==> src/rtl/fpu_result_drain_if.sv <==
// Handshake bundle between the FPU pipeline tail, the result drain and the
// downstream consumer. The producer/consumer side is the master, the drain
// itself is the slave.
interface fpu_result_drain_if #(
  parameter int DEPTH = 4
) ();
  localparam int CW = $clog2(DEPTH + 1);

  logic          in_valid;
  logic [31:0]   in_data;
  logic          pipe_en;
  logic          out_valid;
  logic          out_ready;
  logic [31:0]   out_data;
  logic          out_is_zero;
  logic          out_is_inf;
  logic          out_is_nan;
  logic [CW-1:0] count;
  logic          ovf_err;

  modport master (
    output in_valid, in_data, out_ready,
    input  pipe_en, out_valid, out_data, out_is_zero, out_is_inf, out_is_nan,
           count, ovf_err
  );

  modport slave (
    input  in_valid, in_data, out_ready,
    output pipe_en, out_valid, out_data, out_is_zero, out_is_inf, out_is_nan,
           count, ovf_err
  );
endinterface

==> src/rtl/fpu_result_drain.sv <==
// Result drain at the tail of the FPU pipeline: a small FWFT FIFO that
// back-pressures the whole pipeline through pipe_en and classifies the
// head result as zero / infinity / NaN.
module fpu_result_drain #(
  parameter int DEPTH = 4
) (
  input logic                clk,
  input logic                rst,
  fpu_result_drain_if.slave  bus
);
  localparam int AW = $clog2(DEPTH);
  localparam int CW = $clog2(DEPTH + 1);

  logic [31:0]   mem [DEPTH];
  logic [AW-1:0] rd_ptr_reg;
  logic [AW-1:0] wr_ptr_reg;
  logic [CW-1:0] count_reg;
  logic          ovf_reg;

  logic          out_valid;
  logic          pop;
  logic          pipe_en;
  logic          push;
  logic [31:0]   head;
  logic [7:0]    head_exp;
  logic [22:0]   head_mant;

  // Handshake decode. A pop frees a slot in the same cycle, so a full FIFO
  // being drained still lets the pipeline advance.
  assign out_valid = (count_reg != '0);
  assign pop       = out_valid & bus.out_ready;
  assign pipe_en   = (count_reg < CW'(DEPTH)) | pop;
  assign push      = bus.in_valid & pipe_en;

  // Head presentation: zero when empty, so the flags below must also be
  // qualified with out_valid (all-zero data would otherwise look like +0).
  assign head      = out_valid ? mem[rd_ptr_reg] : 32'h0;
  assign head_exp  = head[30:23];
  assign head_mant = head[22:0];

  assign bus.pipe_en     = pipe_en;
  assign bus.out_valid   = out_valid;
  assign bus.out_data    = head;
  assign bus.out_is_zero = out_valid & (head_exp == 8'h00) & (head_mant == 23'h0);
  assign bus.out_is_inf  = out_valid & (head_exp == 8'hFF) & (head_mant == 23'h0);
  assign bus.out_is_nan  = out_valid & (head_exp == 8'hFF) & (head_mant != 23'h0);
  assign bus.count       = count_reg;
  assign bus.ovf_err     = ovf_reg;

  // Storage write; contents are left unreset, but a reset cycle never writes.
  always_ff @(posedge clk) begin
    if (!rst && push) begin
      mem[wr_ptr_reg] <= bus.in_data;
    end
  end

  // Pointers, occupancy and the sticky overflow flag. Pointers wrap naturally
  // because DEPTH is a power of two.
  always_ff @(posedge clk) begin
    if (rst) begin
      rd_ptr_reg <= '0;
      wr_ptr_reg <= '0;
      count_reg  <= '0;
      ovf_reg    <= 1'b0;
    end else begin
      if (push) begin
        wr_ptr_reg <= wr_ptr_reg + 1'b1;
      end
      if (pop) begin
        rd_ptr_reg <= rd_ptr_reg + 1'b1;
      end
      if (push && !pop) begin
        count_reg <= count_reg + 1'b1;
      end else if (pop && !push) begin
        count_reg <= count_reg - 1'b1;
      end
      if (bus.in_valid && !pipe_en) begin
        ovf_reg <= 1'b1;
      end
    end
  end
endmodule

==> src/flat_wrapper.sv <==
// flat-port wrapper written by rule: the top's interface ports become plain ports
module fpu_result_drain_flat 
#(
  parameter int DEPTH = 4
)
  (clk, rst, bus_in_valid, bus_in_data, bus_out_ready, bus_pipe_en, bus_out_valid, bus_out_data, bus_out_is_zero, bus_out_is_inf, bus_out_is_nan, bus_count, bus_ovf_err);
  fpu_result_drain_if #(.DEPTH(DEPTH)) bus_i ();
  input logic clk;
  input logic rst;
  input wire logic [$bits(bus_i.in_valid)-1:0] bus_in_valid;
  input wire logic [$bits(bus_i.in_data)-1:0] bus_in_data;
  input wire logic [$bits(bus_i.out_ready)-1:0] bus_out_ready;
  output wire logic [$bits(bus_i.pipe_en)-1:0] bus_pipe_en;
  output wire logic [$bits(bus_i.out_valid)-1:0] bus_out_valid;
  output wire logic [$bits(bus_i.out_data)-1:0] bus_out_data;
  output wire logic [$bits(bus_i.out_is_zero)-1:0] bus_out_is_zero;
  output wire logic [$bits(bus_i.out_is_inf)-1:0] bus_out_is_inf;
  output wire logic [$bits(bus_i.out_is_nan)-1:0] bus_out_is_nan;
  output wire logic [$bits(bus_i.count)-1:0] bus_count;
  output wire logic [$bits(bus_i.ovf_err)-1:0] bus_ovf_err;
  assign bus_i.in_valid = bus_in_valid;
  assign bus_i.in_data = bus_in_data;
  assign bus_i.out_ready = bus_out_ready;
  assign bus_pipe_en = bus_i.pipe_en;
  assign bus_out_valid = bus_i.out_valid;
  assign bus_out_data = bus_i.out_data;
  assign bus_out_is_zero = bus_i.out_is_zero;
  assign bus_out_is_inf = bus_i.out_is_inf;
  assign bus_out_is_nan = bus_i.out_is_nan;
  assign bus_count = bus_i.count;
  assign bus_ovf_err = bus_i.ovf_err;
  fpu_result_drain #(.DEPTH(DEPTH)) u_core (.clk(clk), .rst(rst), .bus(bus_i));
endmodule
==> config.mk <==
export PLATFORM = asap7
export DESIGN_NAME = fpu_result_drain_flat
export DESIGN_NICKNAME = d
export VERILOG_FILES = /design/src/rtl/fpu_result_drain_if.sv /design/src/rtl/fpu_result_drain.sv /design/src/flat_wrapper.sv
export SDC_FILE = /design/constraint.sdc
export NUM_CORES = 1
export LEC_CHECK = 0
export BUFFER_PORTS_ARGS = -buffer_cell BUFx4_ASAP7_75t_R
export CELL_PAD_IN_SITES_DETAIL_PLACEMENT = 1
export CELL_PAD_IN_SITES_GLOBAL_PLACEMENT = 2
export CORE_MARGIN = 2
export CORE_UTILIZATION = 35
export CORNER = TC
export DETAILED_ROUTE_END_ITERATION = 8
export PLACE_DENSITY_LB_ADDON = 0.1
export SYNTH_ARGS = -nofsm -noshare
export SYNTH_HDL_FRONTEND = slang
export SYNTH_SLANG_ARGS = --single-unit
==> constraint.sdc <==
# times in ps, capacitances in fF
create_clock -name clk -period 269 [get_ports clk]
set_clock_uncertainty 5 [all_clocks]
set_input_delay 13.45 -clock clk [delete_from_list [all_inputs] [get_ports clk]]
set_output_delay 13.45 -clock clk [all_outputs]
set_load 0.5 [all_outputs]
==> results_dict.tcl, run 1 <==
set metrics [dict create \
    status "finished, violations left" \
    failed_checks "setup timing" \
    drt-pass1-iter-count 4 \
    finalHoldViolCount 0 \
    rows 60 \
    final_antenna_net_count 0 \
    grt_pass1_wl_microns 3850 \
    layout_commonest_cell "DFFHQNx1" \
    ys_seq_area_frac 0.428 \
    final_cells 1239 \
    layout-drive-gt1-share 0.552 \
    initial_core_util 0.356 \
    final_cell_mix "DFFHQNx1, AO21x1, BUFx3" \
    grt_pass1_vias 7656 \
    overflow 0 \
    syn_inst 756 \
    crit_type "flop to output pin" \
    largest_register_ffs 128 \
    synth_area_sq_um 94.0 \
    place_ws_ps -96.9 \
    grt_max_degree 58 \
    tritoncts "built" \
    fp.dieW_microns 20.4 \
    regToRegSetupSlack_ps -30 \
    fin_hold_ws_ps 6.00 \
    cts-buffers-inserted 17 \
    r2r-end "u_core.mem[1][9]" \
    io_pins 77 \
    clock_latency_ps 85 \
    viasPerCell 6.55 \
    max-cap-violations 0 \
    timing.final.crit_share 1.68 \
    area.growth.synth_to_final_pct 59.3 \
    post_drt_wl_per_cell_microns 2.42 \
    hpwl_microns 1590 \
    setup_slack_ps -184 \
    cp-start-kind "flop" \
    synth_fp_nets 793 \
    hold_class "input port to flop" \
    fp.coreArea_sq_um 264 \
    crit_fanout 8 \
    p_leak_nw 163 \
    utilization 0.567 \
    rsz0062_at_grt "yes" \
    ir_drop_v 0.00891 \
    drt_iter0_markers 150 \
    fillers 1812 \
    slew_viol_final 0 \
    ys_warn_count 1 \
    setup_viol 154 \
    n_antenna_cell 0 \
    place.gp.congestion 0.536 \
    syn_avg_cell_area_sq_um 0.124 \
    worstMarginPinSlew_ps 82.5 \
    die_height_microns 20.4 \
    ys_ff_latch 138 \
    htreeDepth 4 \
    clock_tree.root_cell "BUFx4" \
    synth_cell_types 27 \
    cp-endpoint "bus_out_is_nan" \
    cts.sinks 138 \
    critical_path_arrival_ps 435 \
    seq_area_sq_um 40.3 \
    track_usage 0.0720 \
    fin_nets 1143 \
    fmax_mhz 2210 \
    wirelength_microns 3000 \
    multi_input_area_sq_um 51.8 \
    post-place-cells 1036 \
    tns_ps -4318 \
    pwr_density_cell_mw_per_mm2 28300 \
    die_area_sq_um 416 \
    num_vias 8115 \
    clk_pin_slew_ps 17 \
    clockBufferDepth 2 \
    drc 0 \
    required_ps 251 \
    rr_worst_depth 9 \
    end_kind "output pin" \
    slew-limit-headroom 0.742 \
    port_buffers 76 \
    fin_crit_ps 453 \
    reg2reg_from "u_core.bus.count[2]" \
]
## synthesized netlist by cell type (all sizes together)
library cell / instances / area [sq um]
OA21: 24 / 2.45
NAND2: 67 / 5.86
AO21: 137 / 12.0
OR4: 13 / 1.33
XNOR2: 4 / 0.642
FA: 1 / 0.204
OR3: 3 / 0.262
AOI21: 1 / 0.117
AND3: 6 / 0.525
OR2: 1 / 0.0875
OA211: 63 / 7.35
AND4: 2 / 0.204
AND5: 2 / 0.408
OR5: 2 / 0.233
BUF: 52 / 4.37
AND2: 8 / 0.700
INV: 79 / 3.47
DFFHQN: 138 / 40.2
NOR2: 152 / 13.4
AO221: 1 / 0.146
## worst min-delay path by stage
stage,startpoint,end,depth (start not counted)
after floorplan,rst,u_core.bus.ovf_err,1
after global placement,rst,u_core.bus.ovf_err,2
after detailed placement,rst,u_core.bus.ovf_err,2
after CTS,bus_in_data[24],u_core.mem[3][24],5
after global routing,bus_in_data[24],u_core.mem[3][24],5
final,bus_in_data[24],u_core.mem[3][24],5
## power breakdown
group | switching [mW] | internal [mW] | leakage [nW]
Clock | 0.278 | 0.529 | 10.7
Sequential | 0.211 | 1.12 | 31.6
Combinational | 0.784 | 1.31 | 120
## timing repair
item | in CTS | in global routing
endpoints found under the hold margin | 138 | 0
setup endpoints to repair | 115 | 155
hold buffers | 105 | 0
gates resized for setup | 81 | 188
setup buffers | 6 | 28
pin swaps | 8 | 40
gates cloned | 6 | 30
## cell type report
| class | count | share of cell area |
|---|---|---|
| Clock buffer | 27 | 0.0437 |
| Multi-Input combinational cell | 487 | 0.346 |
| Tap cell | 120 | 0.0234 |
| Timing Repair Buffer | 383 | 0.291 |
| Sequential cell | 138 | 0.269 |
| Clock inverter | 5 | 0.00351 |
| Inverter | 79 | 0.0234 |
## kinds of logic after synthesis
family / count (synthesis) / share of synthesized area
xor+xnor: 4 / 0.00682
simple gates: 256 / 0.245
fa+ha+maj: 1 / 0.00217
compound gates: 226 / 0.235
buf+inv: 131 / 0.0834
flops: 138 / 0.428
## per-stage QoR
step           power (mW)  cell area (sq um)
2_1_floorplan        2.37               94.9
3_3_place_gp         3.00                114
3_5_place_dp         3.02                114
4_1_cts              3.96                133
5_1_grt              4.36                150
6_report             4.23                150
## per-layer routing
| layer | part of all wire | up-vias | wire [microns] | track usage |
|---|---|---|---|---|
| M5 | 0.021 | 2 | 63 | 0.0171 |
| M1 | - | 3188 | - | - |
| M2 | 0.39 | 4519 | 1180 | 0.159 |
| M4 | 0.074 | 60 | 222 | 0.0229 |
| M3 | 0.51 | 344 | 1520 | 0.150 |
| M7 | 0.0017 | - | 5 | 0 |
| M6 | 0 | 2 | 0 | 0 |
## worst max-delay path, stage by stage (launching register included)
cell and delay (ps):
DFFHQNx3 77, BUFx12f 28, BUFx24 28, OA211x2 34, OR4x1 40, OR4x1 54, OR3x1 40, AND2x2 26
BUFx6f 17
(Power assumes the default switching activity.)
==> run 2: changes to the inputs <==
==> constraint.sdc (replaced) <==
# times in ps, capacitances in fF
create_clock -name clk -period 390 [get_ports clk]
set_clock_uncertainty 5 [all_clocks]
set_input_delay 19.5 -clock clk [delete_from_list [all_inputs] [get_ports clk]]
set_output_delay 19.5 -clock clk [all_outputs]
set_load 0.5 [all_outputs]
==> run 2 against run 1 <==
The flow still finishes with violations (setup timing). Combinational power down 53%. Non-clock buffer count down 145. Global-route usage down 0.39 points. Clock-buffer cell count down 2. Clock power down 36%. Via count down 13%. Design area down 19%. Critical path depth up 1. Highest routed layer is now M5. Largest power group unchanged. Core utilization down 11 points. Sequential power down 30%. Hold slack worse by 3.7 ps. Largest cell class unchanged. Worst setup slack better by 110 ps.
==> results_dict.tcl, run 2 (same netlist as run 1, synthesis figures left out) <==
set metrics [dict create \
    status "finished, violations left" \
    viasPerCell 6.44 \
    required_ps 366 \
    pwr_density_cell_mw_per_mm2 19800 \
    die_height_microns 20.4 \
    fin_crit_ps 462 \
    crit_type "flop to output pin" \
    layout_commonest_cell "NOR2x1" \
    finalHoldViolCount 0 \
    place_ws_ps 3.46 \
    final_cell_mix "NOR2x1, AO21x1, DFFHQNx1" \
    cts-buffers-inserted 17 \
    utilization 0.461 \
    ir_drop_v 0.00564 \
    power_switching_mw 0.724 \
    critical_path_arrival_ps 437 \
    worstMarginPinSlew_ps 118 \
    place.gp.congestion 0.545 \
    crit_fanout 5 \
    end_kind "output pin" \
    max-cap-violations 0 \
    fp.dieW_microns 20.4 \
    rows 60 \
    layout-drive-gt1-share 0.385 \
    wl_m3_microns 1120 \
    n_antenna_cell 0 \
    grt_pass1_vias 7161 \
    grt_max_degree 43 \
    p_clk_frac 0.212 \
    hold_class "input port to flop" \
    clk_pin_slew_ps 15 \
    die_area_sq_um 416 \
    slew-limit-headroom 0.632 \
    failed_checks "setup timing" \
    swShare 0.299 \
    tns_ps -194 \
    overflow 0 \
    track_usage 0.0681 \
    clock_latency_ps 85 \
    p_leak_nw 111 \
    num_vias 7042 \
    timing.final.crit_share 1.18 \
    clock_tree.root_cell "BUFx4" \
    multi_input_area_sq_um 45.9 \
    cts.sinks 138 \
    drt_iter0_markers 134 \
    wirelength_microns 2320 \
    htreeDepth 4 \
    fillers 1732 \
    post_drt_wl_per_cell_microns 2.12 \
    report.power.total_mw 2.42 \
    post_dp_cell_area_sq_um 103 \
    cp-start-kind "flop" \
    fmax_mhz 2170 \
    tritoncts "built" \
    fp.coreArea_sq_um 264 \
    fin_nets 998 \
    grt_pass1_wl_microns 3630 \
    hpwl_microns 1440 \
    drt-m2-wl_microns 988 \
    initial_core_util 0.356 \
    p_int_mw 1.69 \
    slew_viol_final 0 \
    io_pins 77 \
    clockBufferDepth 2 \
    final_antenna_net_count 0 \
    rsz0062_at_grt "yes" \
    m4_length_microns 153 \
    seq_area_sq_um 40.3 \
    drt-pass1-iter-count 4 \
    area.growth.synth_to_final_pct 29.7 \
    drc 0 \
    power_frac_seq 0.383 \
    setup_viol 3 \
    largest_register_ffs 128 \
    port_buffers 76 \
    pwr-share-comb 0.405 \
    final_area_sq_um 122 \
    setup_slack_ps -71.8 \
]
[run 2: cell types whose count changed in the layout (fill, tap and decap cells not counted), sizes merged]
| cell | previous run | this run |
|---|---|---|
| BUF | 410 | 263 |
| INV | 84 | 86 |
[run 2: stage by stage]
step,std cells,hold WS [ps]
floorplan,756,11.7
global placement,915,41.2
detailed placement,915,41.2
CTS,1093,0.116
global route,1094,0.0337
finish,1094,2.27
[run 2: per-layer routing]
metal  part of all wire  GRT usage  vias up
M6                    0          0        0
M7                    0          0        -
M4                0.066     0.0249       48
M5                0.024     0.0149        0
M2                 0.43      0.151     3861
M3                 0.48      0.140      235
M1                    -          -     2898
[run 2: layout make-up]
type                       instances  area share
multi-input combinational        487       0.377
sequential                       138       0.330
timing repair buffer             238       0.182
clock buffer                      25      0.0480
tap                              120      0.0287
inverter                          79      0.0286
clock inverter                     7     0.00550
[run 2: worst paths after layout]
check                                           from           endpoint  slack [ps]  cells past startpoint
worst max-delay path                            flop    bus_out_is_zero         -72                      9
worst min-delay path                 bus_in_data[11]  u_core.mem[1][11]           2                      4
worst max register to register   u_core.bus.count[2]   u_core.mem[3][5]          57                      8
worst min register to register  u_core.rd_ptr_reg[0]               flop          63                      2
[run 2: worst max-delay path: stages, from the launching register on]
cell	delay (ps)
DFFHQNx3	83
BUFx6f	32
BUFx16f	23
BUFx6f	16
OA211x2	30
AO21x1	27
OR5x1	58
NOR2x1	20
AND5x2	43
BUFx6f	17
[run 2: power by group through the flow]
stage          registers (mW)  clock network, mW  logic (mW)
5_1_grt                 0.941              0.531        1.04
4_1_cts                 0.930              0.518       0.987
6_report                0.927              0.513       0.979
3_5_place_dp            0.942                  0       0.894
3_3_place_gp            0.940                  0       0.886
2_1_floorplan           0.926                  0       0.700
[run 2: what timing repair did]
action                                 4_1_cts  5_1_grt
setup buffers                                8        2
hold buffers                               132        1
cloned                                       6        1
setup endpoints to repair                    3        4
endpoints found under the hold margin      137        3
resized for setup                           11        9
pin swaps                                    8        8
==> run 3: changes to the inputs <==
--- a/config.mk
+++ b/config.mk
@@ -5,6 +5,7 @@
 export SDC_FILE = /design/constraint.sdc
 export NUM_CORES = 1
 export LEC_CHECK = 0
+export ABC_AREA = 1
 export BUFFER_PORTS_ARGS = -buffer_cell BUFx4_ASAP7_75t_R
 export CELL_PAD_IN_SITES_DETAIL_PLACEMENT = 1
 export CELL_PAD_IN_SITES_GLOBAL_PLACEMENT = 2
==> run 3 against run 2 <==
The flow still finishes with violations (setup timing). Synthesized cell count increased by 6.7%. Critical path depth increased by 2. Hold slack improved by 1.5 ps. Worst setup slack improved by 45 ps. Sequential cell count unchanged. Non-clock buffer count increased by 9. First-iteration DRC count decreased by 53%. Register-to-register slack got worse by 28 ps. Critical endpoint is now bus_out_is_inf.
==> results_dict.tcl, run 3 <==
set metrics [dict create \
    pwr_density_cell_mw_per_mm2 17200 \
    cp-start-kind "flop" \
    post_drt_wl_per_cell_microns 2.17 \
    required_ps 366 \
    cts.sinks 138 \
    final_cell_mix "NAND2x1, BUFx2, DFFHQNx1" \
    largest_register_ffs 128 \
    fin_nets 1058 \
    grt_pass1_vias 7693 \
    finalHoldViolCount 0 \
    n_antenna_cell 0 \
    fillers 1903 \
    report.power.total_mw 2.25 \
    ys_ff_latch 138 \
    crit_top_cell "NOR2x1" \
    cp_cell_sequence "BUFx12f, BUFx4f, NOR2x1, OAI21x1, AOI21x1, NOR2x1, NAND2x1, NOR2x1, NAND2x2, NOR3x1, BUFx4f" \
    place.gp.congestion 0.526 \
    worstMarginPinSlew_ps 125 \
    multi_input_area_sq_um 54.5 \
    place_ws_ps 35.2 \
    ys_seq_area_frac 0.384 \
    layout_commonest_cell "NAND2x1" \
    timing.final.crit_share 1.07 \
    cp_slowest_cell "DFFHQNx3" \
    tritoncts "built" \
    clock_tree.root_cell "BUFx4" \
    rsz0062_at_grt "yes" \
    fp.dieW_microns 21.3 \
    clockBufferDepth 2 \
    fmax_mhz 2400 \
    clk_pin_slew_ps 17 \
    num_vias 7337 \
    synth_cell_types 28 \
    port_buffers 76 \
    setup_slack_ps -27.2 \
    critical_path_arrival_ps 393 \
    htreeDepth 4 \
    layout-drive-gt1-share 0.415 \
    synth_fp_nets 844 \
    die_area_sq_um 454 \
    drt-m2-wl_microns 1030 \
    overflow 0 \
    hpwl_microns 1580 \
    grt_max_degree 65 \
    fp.coreArea_sq_um 293 \
    netlist_top_cells_area "DFFHQNx1, NAND2x1, OA21x2" \
    ys_warn_count 1 \
    track_usage 0.0676 \
    status "finished, violations left" \
    synth_common_cells "NAND2x1, DFFHQNx1, OA21x2" \
    io_pins 77 \
    end_kind "output pin" \
    drt-pass1-iter-count 4 \
    max_stage_delay_ps 79 \
    clock_latency_ps 86 \
    hold_class "input port to flop" \
    rows 63 \
    slew-limit-headroom 0.610 \
    die_height_microns 21.3 \
    synth_area_sq_um 105 \
    syn_inst 807 \
    yosysTopAreaCell "DFFHQNx1" \
    initial_core_util 0.357 \
    m4_length_microns 143 \
    fin_crit_ps 417 \
    crit_fanout 6 \
    viasPerCell 6.33 \
    slew_viol_final 0 \
    seq_area_sq_um 40.3 \
    synth-main-ff-cell "DFFHQNx1" \
    final_antenna_net_count 0 \
    grt_pass1_wl_microns 3950 \
    failed_checks "setup timing" \
    p_leak_nw 116 \
    wl_m3_microns 1290 \
    drc 0 \
    setup_viol 3 \
    area.growth.synth_to_final_pct 24.9 \
    ir_drop_v 0.00384 \
    synthArstFlopShare 0 \
    syn_avg_cell_area_sq_um 0.130 \
    drt_iter0_markers 63 \
    crit_type "flop to output pin" \
    cts-buffers-inserted 17 \
    max-cap-violations 0 \
    wirelength_microns 2520 \
    synth_most_common_cell "NAND2x1" \
    synth.top_cell.area_share 0.384 \
]
-- run 3: through the flow --
step	TNS, ps	instance area [sq um]	cells	util	hold WS (ps)
after floorplan	0	105	807	-	23.5
after global placement	0	111	971	0.379	49.1
after detailed placement	0	111	971	0.379	49.5
after CTS	-91.1	130	1156	0.444	0.140
after global routing	-138	131	1160	0.446	0.849
final	-79.2	131	1160	0.446	3.80
-- run 3: layout make-up --
| cell class | instances | share of cell area |
|---|---|---|
| Inverter | 68 | 0.0266 |
| Clock inverter | 8 | 0.00736 |
| Clock buffer | 24 | 0.0410 |
| Multi-Input combinational cell | 548 | 0.417 |
| Tap cell | 126 | 0.0281 |
| Timing Repair inverter | 1 | 0.000892 |
| Sequential cell | 138 | 0.308 |
| Timing Repair Buffer | 247 | 0.171 |
-- run 3: final timing paths --
kind,from,to,slack [ps],depth (start not counted)
hold / removal,bus_in_data[23],u_core.mem[3][23],4,5
hold reg to reg,u_core.mem[3][31],u_core.mem[3][31],60,2
setup / recovery,flop,bus_out_is_inf,-27,11
setup reg to reg,u_core.bus.count[0],u_core.bus.count[2],29,11
-- run 3: what timing repair did --
item | 4_1_cts | 5_1_grt
gates cloned | 5 | 2
gates resized for setup | 31 | 3
endpoints found under the hold margin | 138 | 3
pin swaps | 20 | 16
hold buffers | 134 | 1
setup buffers | 14 | 1
setup endpoints to repair | 3 | 5
-- run 3: critical path, delay by kind of cell, from the launching register on --
family / cells / cell delay (ps)
flops: 1 / 79
compound gates: 2 / 29
simple gates: 6 / 119
buf+inv: 3 / 75
-- run 3: per-layer routing --
layer / part of all wire / global-route usage / up-vias
M1: - / - / 3019
M2: 0.41 / 0.142 / 4061
M3: 0.51 / 0.145 / 201
M4: 0.057 / 0.0229 / 56
M5: 0.025 / 0.0168 / 0
M6: 0 / 0 / 0
M7: 0 / 0 / -
-- run 3: report_power, final --
| part | internal (mW) | switching, mW |
|---|---|---|
| clock | 0.301 | 0.189 |
| combinational | 0.508 | 0.448 |
| sequential | 0.688 | 0.115 |
-- run 3: logic make-up (layout without fill, tap and decap cells) --
logic type / Yosys count / count (layout) / synth area share
buffers and inverters: 121 / 348 / 0.0969
AOI/OAI and AO/OA: 252 / 252 / 0.260
adders and majority gates: 1 / 1 / 0.00195
DFF: 138 / 138 / 0.384
and+or+nand+nor: 295 / 295 / 0.257
